<file path="config.mk">
export PLATFORM = asap7
export DESIGN_NAME = pipe_stage_skid
export DESIGN_NICKNAME = d
export VERILOG_FILES = /design/src/rtl/pipe_stage_skid.sv
export SDC_FILE = /design/constraint.sdc
export NUM_CORES = 1
export LEC_CHECK = 0
export BUFFER_PORTS_ARGS = -buffer_cell BUFx4_ASAP7_75t_R
export CORE_MARGIN = 0.75
export CORE_UTILIZATION = 59
export CORNER = WC
export CTS_CLUSTER_SIZE = 28
export DETAILED_ROUTE_END_ITERATION = 8
export HOLD_SLACK_MARGIN = 10.0
export PLACE_DENSITY = 0.87
export RECOVER_POWER = 50
export SLEW_MARGIN = 10
export SYNTH_ARGS = -nofsm -noshare
export SYNTH_HDL_FRONTEND = slang
export SYNTH_SLANG_ARGS = --single-unit
</file>
<file path="constraint.sdc">
# times in ps, capacitances in fF
create_clock -name clk -period 1265 [get_ports clk]
set_input_delay 379.5 -clock clk [delete_from_list [all_inputs] [get_ports clk]]
set_output_delay 379.5 -clock clk [all_outputs]
set_load 2 [all_outputs]
</file>
<file path="src/rtl/pipe_stage_skid.sv">
// Pipeline stage register with valid/ready handshake, one-entry skid buffer and synchronous flush.
// Define PIPE_STAGE_STATS_EN to implement the stall_cnt/flush_cnt statistics counters.
module pipe_stage_skid #(
    parameter int               WIDTH       = 32,
    parameter logic [WIDTH-1:0] FLUSH_VALUE = {WIDTH{1'b0}},
    parameter int               CNT_W       = 16
) (
    input  logic             clk,
    input  logic             rst,
    input  logic             flush,
    input  logic             in_valid,
    output logic             in_ready,
    input  logic [WIDTH-1:0] in_data,
    output logic             out_valid,
    input  logic             out_ready,
    output logic [WIDTH-1:0] out_data,
    output logic [CNT_W-1:0] stall_cnt,
    output logic [CNT_W-1:0] flush_cnt
);

    // Bit 0 is main_v and bit 1 is skid_v, so valid flags come straight off the state flops.
    typedef enum logic [1:0] {
        EMPTY = 2'b00,
        ONE   = 2'b01,
        FULL  = 2'b11
    } state_t;

    state_t           state_q;
    logic [WIDTH-1:0] main_q;
    logic [WIDTH-1:0] skid_q;
    logic             in_ready_q;
    logic             accept_s;
    logic             release_s;

    assign in_ready  = in_ready_q & rst;
    assign out_valid = state_q[0];
    assign out_data  = main_q;
    assign accept_s  = in_valid & in_ready & ~flush;
    assign release_s = state_q[0] & out_ready;

    // Handshake state machine; main_q reloads FLUSH_VALUE whenever it becomes empty.
    always_ff @(posedge clk) begin
        if (!rst) begin
            state_q    <= EMPTY;
            main_q     <= FLUSH_VALUE;
            skid_q     <= {WIDTH{1'b0}};
            in_ready_q <= 1'b1;
        end else if (flush) begin
            state_q    <= EMPTY;
            main_q     <= FLUSH_VALUE;
            in_ready_q <= 1'b1;
        end else begin
            case (state_q)
                EMPTY: begin
                    if (accept_s) begin
                        state_q <= ONE;
                        main_q  <= in_data;
                    end
                end
                ONE: begin
                    if (accept_s && release_s) begin
                        main_q <= in_data;
                    end else if (accept_s) begin
                        state_q    <= FULL;
                        skid_q     <= in_data;
                        in_ready_q <= 1'b0;
                    end else if (release_s) begin
                        state_q <= EMPTY;
                        main_q  <= FLUSH_VALUE;
                    end
                end
                FULL: begin
                    if (release_s) begin
                        state_q    <= ONE;
                        main_q     <= skid_q;
                        in_ready_q <= 1'b1;
                    end
                end
                default: begin
                    state_q    <= EMPTY;
                    main_q     <= FLUSH_VALUE;
                    in_ready_q <= 1'b1;
                end
            endcase
        end
    end

`ifdef PIPE_STAGE_STATS_EN
    localparam logic [CNT_W-1:0] CNT_MAX = {CNT_W{1'b1}};

    logic [CNT_W-1:0] stall_cnt_q;
    logic [CNT_W-1:0] flush_cnt_q;
    logic [1:0]       held_s;
    logic [CNT_W:0]   flush_sum_s;

    assign held_s      = {1'b0, state_q[0]} + {1'b0, state_q[1]};
    assign flush_sum_s = {1'b0, flush_cnt_q} + {{(CNT_W-1){1'b0}}, held_s};
    assign stall_cnt   = stall_cnt_q;
    assign flush_cnt   = flush_cnt_q;

    // Saturating statistics counters; a flush can discard two entries at once.
    always_ff @(posedge clk) begin
        if (!rst) begin
            stall_cnt_q <= {CNT_W{1'b0}};
            flush_cnt_q <= {CNT_W{1'b0}};
        end else begin
            if (state_q[0] && !out_ready && !flush && (stall_cnt_q != CNT_MAX)) begin
                stall_cnt_q <= stall_cnt_q + {{(CNT_W-1){1'b0}}, 1'b1};
            end
            if (flush) begin
                flush_cnt_q <= flush_sum_s[CNT_W] ? CNT_MAX : flush_sum_s[CNT_W-1:0];
            end
        end
    end
`else
    assign stall_cnt = {CNT_W{1'b0}};
    assign flush_cnt = {CNT_W{1'b0}};
`endif

endmodule

</file>
==> summary.txt, run 1 <==
Logic synthesis
  • Yosys warns: 1
  • Main flop type after synthesis: DFFHQNx1
  • Sequential area share after synthesis: 0.348
  • Post-synthesis cell type count: 23
  • Mapped Avg Cell Area: 0.129 µm²
  • Synth Cell Area: 56.1 µm²
  • Yosys reg bits: 67
  • Post-Syn Instances: 436
  • Async S/R FF share, synth: 0

Drt
  • Post-Route WL: 1020 µm
  • Post-route DRC: 0
  • Vias per cell: 7.09
  • WL per Instance: 1.92 µm
  • Vias post-DR: 3,746
  • 1st-iter DRT viols: 113
  • Iteration count of the initial detailed-routing pass: 4
  • Final ANT Viol Nets: 0

STA
  • Slew headroom: -0.392
  • Setup TNS: 0 ps
  • Worst Max-Slew Pin Slew: about 450 ps
  • Final Hold Vio Count: 0
  • Fin. max-slew vios: 65
  • Post-route clock period utilization: 0.744
  • Fmax: approximately 1.1 GHz
  • RSZ-0062 raised after global routing: false
  • Final min period: between 900 and 1000 ps
  • Clock Skew: around 8.7 ps
  • Final setup viols: 0

Critical path
  • Worst setup EP type: output pin
  • Worst setup path class: in2out
  • Terminus of the critical flop-to-flop path: skid_q[11]
  • Startpoint types: input pin
  • Arrival time at the worst endpoint: 562 ps
  • R2R cell count: 5
  • Required @ worst endpoint: 886 ps
  • CP Max Fanout: 37
  • R2R setup slack: 755 ps
  • RR Startpoint: state_q[0]

Status
  • Run status: finished, violations left
  • Failing checks: max-slew violations

Power and ir drop
  • Worst VDD drop: 0.748 mV
  • Power density over the cells: 1750 nW/µm²
  • Lkg Pwr: 767 nW
  • Total power: 104 µW

Hold path
  • Hold worst-path end: out_data[5]
  • Hold_sp: out_data[5]
  • Hold WC Path Type: reg2reg
  • Hold Crit Depth: 1

Die
  • Cell row count: 35
  • Initial core utilization: 0.611
  • Ports: slightly above 100
  • Total die area: ~130 µm²
  • Core box area: 91.9 µm²
  • Die width: between 10 and 15 µm
  • Die H: around 11 µm

Run
  • Max-Cap Viols: 0

Placed design
  • Hpwl dp: 663 µm
  • Input/output buffers: 70
  • Routability congestion estimate: 0.511

Final layout
  • Ant. Diodes: 0
  • Commonest non-fill, non-tap cell in the layout: INVx1
  • Commonest cells after routing, fill and taps aside: INVx1, BUFx4, DFFHQNx1, OR3x1, OA21x2
  • Final net count: 490
  • Area Growth Syn to Fin: 6.29%
  • Share of layout cells above drive strength 1: 0.362
  • Number of fillers in the final layout: 509

Clock network
  • # resized after CTS: 0
  • CTS Root Cell: BUFx2
  • CTS tree: done
  • H-tree levels: 3
  • TritonCTS buffer count: 9
  • Clock transition at path regs: 53 ps
  • Maximum clock path buffer count: 2
  • Hold-fix buffers, CTS: 0
  • Sink Count: 67
  • Post-CTS Setup Bufs: 0
  • Worst skew pair latency: 95 ps

GRT
  • First-pass GRT wire length: roughly 1600 µm
  • Gr ovfl total: 0
  • Tot GR Track Use: 0.100
  • Number of global-route vias before repair: 3,601
  • Pin count of the biggest net entering global routing: between 60 and 70
==> worst max-delay path by stage <==
| stage | start | endpoint | slack [ps] | depth (start not counted) |
|---|---|---|---|---|
| after detailed placement | rst | in_ready | 354 | 3 |
| after CTS | rst | in_ready | 354 | 3 |
| after global placement | rst | in_ready | 353 | 3 |
| after global routing | rst | in_ready | 318 | 3 |
| after floorplan | rst | in_ready | 404 | 3 |
| final | rst | in_ready | 324 | 3 |
==> power by group <==
part / leakage (nW) / total [mW] / switching [mW] / internal (mW)
Sequential: 175 / 0.0524 / 0.00121 / 0.0511
Combinational: 565 / 0.0183 / 0.00951 / 0.00822
Clock: 27.1 / 0.0336 / 0.0175 / 0.0161
==> cells by family (layout without fill, tap and decap cells) <==
kind of cell,Yosys count,count (layout),share of synthesized area
buffers and inverters,174,165,0.222
other,1,32,0.000779
AO/OA/AOI/OAI,147,147,0.355
flip-flops,67,67,0.348
AND/OR/NAND/NOR,47,47,0.0740
==> sequential cells by signal, summed over array words and instances, names as in the netlist <==
name	count
out_data	32
skid_q	32
state_q	2
in_ready_q	1
==> metrics by stage <==
step | cell area, µm² | instances | utilization | hold slack, ps | worst slack, ps
floorplan | 57.5 | 467 | - | 86.0 | 404
global placement | 57.8 | 510 | 0.629 | 89.7 | 353
detailed placement | 57.8 | 510 | 0.629 | 88.7 | 354
CTS | 59.4 | 526 | 0.647 | 90.2 | 354
global route | 59.7 | 528 | 0.650 | 94.4 | 318
finish | 59.7 | 528 | 0.650 | 89.6 | 324
==> synthesized netlist by cell type, types with 2 or more instances <==
cell type	number	area, µm²
BUFx2	74	5.39
OA21x2	34	3.47
DFFHQNx1	67	19.5
BUFx4f	3	0.350
OR2x2	3	0.262
AO21x1	16	1.40
AOI22x1	32	4.67
BUFx3	5	0.437
OA211x2	32	3.73
INVx1	70	3.06
NOR2x1	2	0.175
BUFx6f	20	2.92
AOI221x1	32	6.53
OR3x1	34	2.97
NAND2x1	3	0.262
AND2x2	2	0.175
==> worst max-delay path: stages <==
cell	delay, ps
BUFx2	85
AND2x2	59
BUFx4	37
==> cell type report <==
cell class / count / area (µm²) / share of cell area
multi-input cells: 194 / 24.1 / 0.403
repair buffers: 78 / 7.84 / 0.131
well taps: 70 / 2.04 / 0.0342
clock inverters: 2 / 0.146 / 0.00244
inverters: 71 / 3.12 / 0.0523
clock buffers: 14 / 1.50 / 0.0252
flip-flops and latches: 67 / 19.5 / 0.327
tie cells: 32 / 1.40 / 0.0235
==> metal layers <==
| layer | GRT usage | routed length, µm | vias to the layer above |
|---|---|---|---|
| M4 | 0.0349 | 116 | 55 |
| M6 | 0 | 0 | 0 |
| M2 | 0.230 | 369 | 1955 |
| M1 | - | - | 1455 |
| M5 | 0.0292 | 42 | 0 |
| M7 | 0 | 0 | - |
| M3 | 0.195 | 488 | 281 |
Power figures use the tool's default switching activity.
==> run 2, diff against run 1 <==
--- a/config.mk
+++ b/config.mk
@@ -7,12 +7,12 @@
 export LEC_CHECK = 0
 export BUFFER_PORTS_ARGS = -buffer_cell BUFx4_ASAP7_75t_R
 export CORE_MARGIN = 0.75
-export CORE_UTILIZATION = 59
+export CORE_UTILIZATION = 50
 export CORNER = WC
 export CTS_CLUSTER_SIZE = 28
 export DETAILED_ROUTE_END_ITERATION = 8
 export HOLD_SLACK_MARGIN = 10.0
-export PLACE_DENSITY = 0.87
+export PLACE_DENSITY = 0.79
 export RECOVER_POWER = 50
 export SLEW_MARGIN = 10
 export SYNTH_ARGS = -nofsm -noshare
==> constraint.sdc (replaced) <==
# times in ps, capacitances in fF
create_clock -name clk -period 849 [get_ports clk]
set_input_delay 254.7 -clock clk [delete_from_list [all_inputs] [get_ports clk]]
set_output_delay 254.7 -clock clk [all_outputs]
set_load 2 [all_outputs]
==> run 2 against run 1 <==
The flow now finishes without violations. Utilization is 11 points lower. Sequential share of layout area down 0.088 points. Power up 51%. Final cell count increased by 1.3%. Routed wire length rose by 2.4%. Global-route usage down 1.4 points. Clock power rose by 58%. Sequential power is 49% higher. Non-clock buffer count fell by 1. Flip-flop and latch count did not move. Die area grew 16%. Clock-buffer cell count is the same. Highest routed layer unchanged.
==> summary.txt, run 2 (synthesis gave the netlist of run 1 again) <==
Drt
  • Final ANT Viol Nets: 0 (unchanged)
  • Vias per cell: 7.09 (about the same)
  • Post-route DRC: 0 (unchanged)
  • Post-Route WL: 1040 µm (was 1020 µm)
  • Vias post-DR: 3,794 (was 3,746)
  • WL per Instance: 1.94 µm (was 1.92 µm)
  • Iteration count of the initial detailed-routing pass: 4 (unchanged)
  • 1st-iter DRT viols: 82 (was 113)

Final layout
  • Number of fillers in the final layout: 581 (was 509)
  • Final net count: 489 (was 490)
  • Commonest non-fill, non-tap cell in the layout: INVx1 (unchanged)
  • Area occupied by multi-input gates: 24.1 µm² (unchanged)
  • Final Core Density: 0.537 (was 0.650)
  • Final instance area: 59.8 µm² (was 59.7 µm²)
  • Area Growth Syn to Fin: 6.57% (was 6.29%)
  • Ant. Diodes: 0 (unchanged)
  • Share of layout cells above drive strength 1: 0.361 (was 0.362)
  • Register Area: 19.5 µm² (unchanged)
  • Commonest cells after routing, fill and taps aside: INVx1, BUFx4, DFFHQNx1, OR3x1, OA21x2 (unchanged)

STA
  • Slew headroom: 0.311 (was -0.392)
  • Clock Skew: 9.17 ps (was 8.71 ps)
  • RSZ-0062 raised after global routing: false (unchanged)
  • Fin. max-slew vios: 0 (was 65)
  • Final min period: 691 ps
  • Worst Max-Slew Pin Slew: 221 ps (was 445 ps)
  • Final Hold Vio Count: 0 (unchanged)
  • Setup TNS: 0 ps (unchanged)
  • Fmax: 1.45 GHz
  • Worst setup margin: 158 ps (was 324 ps)
  • Post-route clock period utilization: 0.814
  • Final setup viols: 0 (unchanged)

Power and ir drop
  • Lkg Pwr: 762 nW (was 767 nW)
  • Clock Power Share: 0.337 (was 0.322)
  • Switching Share: 0.270 (about the same)
  • Switching power: 42.6 µW (was 28.2 µW)
  • Power density over the cells: 2630 nW/µm² (was 1750 nW/µm²)
  • Combinational power share: 0.168 (was 0.175)
  • Sequential share of power: 0.496 (was 0.503)
  • Total power: 158 µW (was 104 µW)
  • Internal Power: 114 µW (was 75.4 µW)
  • Worst VDD drop: 1.06 mV (was 0.748 mV)

Clock network
  • H-tree levels: 3 (unchanged)
  • CTS Root Cell: BUFx2 (unchanged)
  • Post-CTS Setup Bufs: 0 (unchanged)
  • Worst skew pair latency: 97 ps (was 95 ps)
  • Clock transition at path regs: 55 ps (was 53 ps)
  • Sink Count: 67 (unchanged)
  • CTS tree: done (unchanged)
  • # resized after CTS: 0 (unchanged)
  • TritonCTS buffer count: 9 (unchanged)
  • Hold-fix buffers, CTS: 0 (unchanged)
  • Maximum clock path buffer count: 2 (unchanged)

GRT
  • First-pass GRT wire length: 1680 µm (was 1630 µm)
  • M2 Resource Use GR: 0.195 (was 0.230)
  • Gr ovfl total: 0 (unchanged)
  • Tot GR Track Use: 0.0863 (was 0.100)
  • Number of global-route vias before repair: 3,665 (was 3,601)
  • GR peak layer: M2 (unchanged)
  • M4 Use GR: 0.0297 (was 0.0349)
  • Pin count of the biggest net entering global routing: 65 (unchanged)
  • Global Route M3 Usage: 0.167 (was 0.195)

Placed design
  • Placed instance area: 58.1 µm² (was 57.8 µm²)
  • Input/output buffers: 70 (unchanged)
  • Routability congestion estimate: 0.511 (about the same)
  • Pre-CTS setup slack: 178 ps (was 354 ps)
  • Hpwl dp: 706 µm (was 663 µm)

Die
  • Ports: 103 (unchanged)
  • Total die area: 146 µm² (was 127 µm²)
  • Initial core utilization: 0.504 (was 0.611)
  • Die width: 12.1 µm (was 11.3 µm)
  • Cell row count: 39 (was 35)
  • Die H: 12.1 µm (was 11.3 µm)
  • Core box area: 111 µm² (was 91.9 µm²)

Hold path
  • Hold WC Path Type: reg2reg (unchanged)

Run
  • Max-Cap Viols: 0 (unchanged)

Critical path
  • Worst setup path class: in2out (unchanged)
  • Worst setup EP type: output pin (unchanged)
  • Required @ worst endpoint: 594 ps (was 886 ps)
  • CP Max Fanout: 37 (unchanged)
  • Startpoint types: input pin (unchanged)
  • Arrival time at the worst endpoint: 437 ps (was 562 ps)

Status
  • Run status: completed (was finished, violations left)
run 2: changes by cell type in the layout (fill, tap and decap cells not counted):
cell    delta
BUFx10     -2
BUFx2      +1
BUFx6f     -2
BUFx24     +1
BUFx5      +1
run 2: worst max-delay path: stages:
cell	delay [ps]
BUFx2	82
AND2x2	58
BUFx4	37
run 2: cell type report:
class                   count  area share
multi-input cells         194       0.402
flip-flops and latches     67       0.327
repair buffers             77       0.128
inverters                  71      0.0522
well taps                  78      0.0380
clock buffers              14      0.0268
tie cells                  32      0.0234
clock inverters             2     0.00244
run 2: worst paths after layout:
check                            startpoint  slack [ps]  depth (start not counted)           to
worst min-delay path            out_data[7]          89                          1  out_data[7]
worst max-delay path                    rst         158                          3     in_ready
worst max register to register   state_q[1]         328                          4  out_data[0]
worst min register to register  out_data[7]          89                          1  out_data[7]
run 2: layer usage:
metal | up-vias | routed length (µm)
M2 | 1999 | 392
M3 | 275 | 486
M4 | 67 | 114
M6 | 0 | 0
M1 | 1453 | -
M5 | 0 | 46
M7 | - | 0
run 2: metrics by stage:
stage | hold WS [ps] | instances
6_report | 89.4 | 535
5_1_grt | 92.1 | 535
4_1_cts | 90.2 | 535
3_5_place_dp | 89.1 | 519
3_3_place_gp | 89.5 | 519
2_1_floorplan | 86.0 | 467
run 2: power by group through the flow:
stage | logic (mW) | registers (mW) | clock network [mW]
after floorplan | 0.0207 | 0.0809 | 0
after global placement | 0.0262 | 0.0812 | 0
after detailed placement | 0.0264 | 0.0812 | 0
after CTS | 0.0265 | 0.0781 | 0.0529
after global routing | 0.0278 | 0.0783 | 0.0553
final | 0.0264 | 0.0781 | 0.0531
==> run 3, diff against run 2 <==
--- a/config.mk
+++ b/config.mk
@@ -7,12 +7,12 @@
 export LEC_CHECK = 0
 export BUFFER_PORTS_ARGS = -buffer_cell BUFx4_ASAP7_75t_R
 export CORE_MARGIN = 0.75
-export CORE_UTILIZATION = 50
+export CORE_UTILIZATION = 55
 export CORNER = WC
 export CTS_CLUSTER_SIZE = 28
 export DETAILED_ROUTE_END_ITERATION = 8
 export HOLD_SLACK_MARGIN = 10.0
-export PLACE_DENSITY = 0.79
+export PLACE_DENSITY = 0.82
 export RECOVER_POWER = 50
 export SLEW_MARGIN = 10
 export SYNTH_ARGS = -nofsm -noshare
==> constraint.sdc (replaced) <==
# times in ps, capacitances in fF
create_clock -name clk -period 720 [get_ports clk]
set_input_delay 216 -clock clk [delete_from_list [all_inputs] [get_ports clk]]
set_output_delay 216 -clock clk [all_outputs]
set_load 2 [all_outputs]
==> run 3 against run 2 <==
The run now ends with max-slew violations unresolved. Routed wire length about the same. Critical path depth increased by 3. Worst setup slack got worse by 70 ps. Clock-buffer cell count decreased by 2. Power increased by 20%. Utilization increased by 6.0 points. Clock skew decreased by 1.2 ps. Global-route usage increased by 1.0 points. Sequential share of layout area about the same. Critical path type is now in2reg.
==> summary.txt, run 3 (synthesis gave the netlist of run 1 again) <==
Critical path
  • Most used cell, CP: BUFx2
  • Worst setup path class: in2reg (was in2out)
  • Startpoint types: input pin (unchanged)
  • Terminus of the critical flop-to-flop path: skid_q[5] (was out_data[0])
  • Slowest cell on crit path: BUFx2 (unchanged)
  • R2R setup slack: 207 ps (was 328 ps)
  • Worst path cell trace: BUFx2 > INVx2 > OR4x1 > BUFx2 > OR3x1 > OA211x2 (was BUFx2 > AND2x2 > BUFx4)
  • Arrival time at the worst endpoint: 703 ps (was 437 ps)
  • Required @ worst endpoint: 790 ps (was 594 ps)
  • Critical path's largest stage delay: 198 ps (was 82 ps)
  • R2R cell count: 4 (unchanged)
  • CP Max Fanout: 64 (was 37)
  • RR Startpoint: in_ready_q (was state_q[1])
  • Worst setup EP type: flip-flop (was output pin)

Placed design
  • Input/output buffers: 70 (unchanged)
  • # placed instances: 516 (was 519)
  • Routability congestion estimate: 0.522 (was 0.511)
  • Hpwl dp: 687 µm (was 706 µm)
  • Pre-CTS setup slack: 128 ps (was 178 ps)

Clock network
  • CTS Root Cell: BUFx2 (unchanged)
  • Sink Count: 67 (unchanged)
  • Maximum clock path buffer count: 2 (unchanged)
  • Clock transition at path regs: 54 ps (was 55 ps)
  • Post-CTS Setup Bufs: 0 (unchanged)
  • # resized after CTS: 0 (unchanged)
  • H-tree levels: 3 (unchanged)
  • CTS tree: done (unchanged)
  • Hold-fix buffers, CTS: 0 (unchanged)
  • TritonCTS buffer count: 9 (unchanged)
  • Worst skew pair latency: 97 ps (about the same)

Run
  • Max-Cap Viols: 0 (unchanged)

Final layout
  • Ant. Diodes: 0 (unchanged)
  • Number of fillers in the final layout: 544 (was 581)
  • Final Core Density: 0.597 (was 0.537)
  • Share of layout cells above drive strength 1: 0.362 (was 0.361)
  • Final net count: 490 (was 489)
  • Area occupied by multi-input gates: 24.1 µm² (unchanged)
  • Register Area: 19.5 µm² (unchanged)
  • Commonest non-fill, non-tap cell in the layout: INVx1 (unchanged)
  • Commonest cells after routing, fill and taps aside: INVx1, BUFx4, DFFHQNx1, OR3x1, OA21x2 (unchanged)
  • Cell Count, Final, Fillers Out: 532 (was 535)
  • Area Growth Syn to Fin: 6.70% (was 6.57%)

GRT
  • First-pass GRT wire length: 1710 µm (was 1680 µm)
  • Tot GR Track Use: 0.0965 (was 0.0863)
  • Global Route M3 Usage: 0.189 (was 0.167)
  • Gr ovfl total: 0 (unchanged)
  • Number of global-route vias before repair: 3,716 (was 3,665)
  • GR peak layer: M2 (unchanged)
  • M2 Resource Use GR: 0.219 (was 0.195)
  • Pin count of the biggest net entering global routing: 65 (unchanged)
  • M4 Use GR: 0.0284 (was 0.0297)

Hold path
  • Hold WC Path Type: reg2reg (unchanged)
  • Hold_sp: out_data[16] (was out_data[7])
  • Hold Crit Depth: 1 (unchanged)
  • Hold worst-path end: out_data[16] (was out_data[7])

STA
  • Final Hold Vio Count: 0 (unchanged)
  • Post-route clock period utilization: 0.879
  • Clock Skew: 7.97 ps (was 9.17 ps)
  • Fin. max-slew vios: 65 (was 0)
  • Final setup viols: 0 (unchanged)
  • Fmax: between 1.5 and 2 GHz
  • Worst Max-Slew Pin Slew: 453 ps (was 221 ps)
  • Setup TNS: 0 ps (unchanged)
  • Worst setup margin: 87.2 ps (was 158 ps)
  • Final min period: 633 ps
  • RSZ-0062 raised after global routing: false (unchanged)
  • Slew headroom: -0.417 (was 0.311)

Power and ir drop
  • Lkg Pwr: 770 nW (was 762 nW)
  • Power density over the cells: 3150 nW/µm² (was 2630 nW/µm²)
  • Worst VDD drop: 1.22 mV (was 1.06 mV)

Drt
  • Post-route DRC: 0 (unchanged)
  • WL per Instance: 1.95 µm (was 1.94 µm)
  • Iteration count of the initial detailed-routing pass: 4 (unchanged)
  • Post-Route WL: 1040 µm (about the same)
  • Final ANT Viol Nets: 0 (unchanged)
  • Vias per cell: 7.14 (was 7.09)
  • Vias post-DR: 3,801 (was 3,794)
  • 1st-iter DRT viols: 61 (was 82)

Die
  • Die width: 11.6 µm (was 12.1 µm)
  • Core box area: 100 µm² (was 111 µm²)
  • Ports: 103 (unchanged)
  • Initial core utilization: 0.559 (was 0.504)
  • Die H: 11.6 µm (was 12.1 µm)
  • Total die area: 135 µm² (was 146 µm²)
  • Cell row count: 37 (was 39)

Status
  • Failing checks: max-slew violations
  • Run status: finished, violations left (was completed)
==> run 3: worst max path at each step <==
stage / slack, ps / from / cells past startpoint / endpoint
detailed placement: 128 / rst / 6 / skid_q[14]
global route: 92 / rst / 3 / in_ready
finish: 87 / rst / 6 / skid_q[8]
floorplan: 186 / rst / 3 / in_ready
global placement: 132 / rst / 6 / skid_q[7]
CTS: 130 / rst / 3 / in_ready
==> run 3: routing by layer <==
metal,vias up,routed length [µm]
M3,274,492
M4,61,113
M7,-,0
M1,1455,-
M5,0,46
M2,2011,386
M6,0,0
==> run 3: cell type report <==
type / instances / share of cell area
clock buffer: 12 / 0.0251
clock inverter: 4 / 0.00536
inverter: 71 / 0.0521
multi-input combinational: 194 / 0.402
sequential: 67 / 0.326
tap: 74 / 0.0360
tie: 32 / 0.0234
timing repair buffer: 78 / 0.130
==> run 3: power breakdown <==
part | internal, mW | switching [mW] | total (mW)
clock | 0.0320 | 0.0326 | 0.0647
combinational | 0.0144 | 0.0168 | 0.0318
sequential | 0.0897 | 0.00208 | 0.0919
total | 0.136 | 0.0515 | 0.188
==> run 3: stage by stage <==
stage | instance area, µm² | hold slack, ps | total power, mW
2_1_floorplan | 57.5 | 86.0 | 0.120
3_3_place_gp | 58.1 | 89.4 | 0.127
3_5_place_dp | 58.1 | 88.3 | 0.127
4_1_cts | 60.0 | 89.7 | 0.188
5_1_grt | 59.9 | 92.5 | 0.193
6_report | 59.9 | 89.1 | 0.188
==> run 3: worst max-delay path: cells and delay by family <==
kind / cells / cell delay [ps]
AOI/OAI and AO/OA: 1 / 40
buffers and inverters: 3 / 293
and+or+nand+nor: 2 / 112
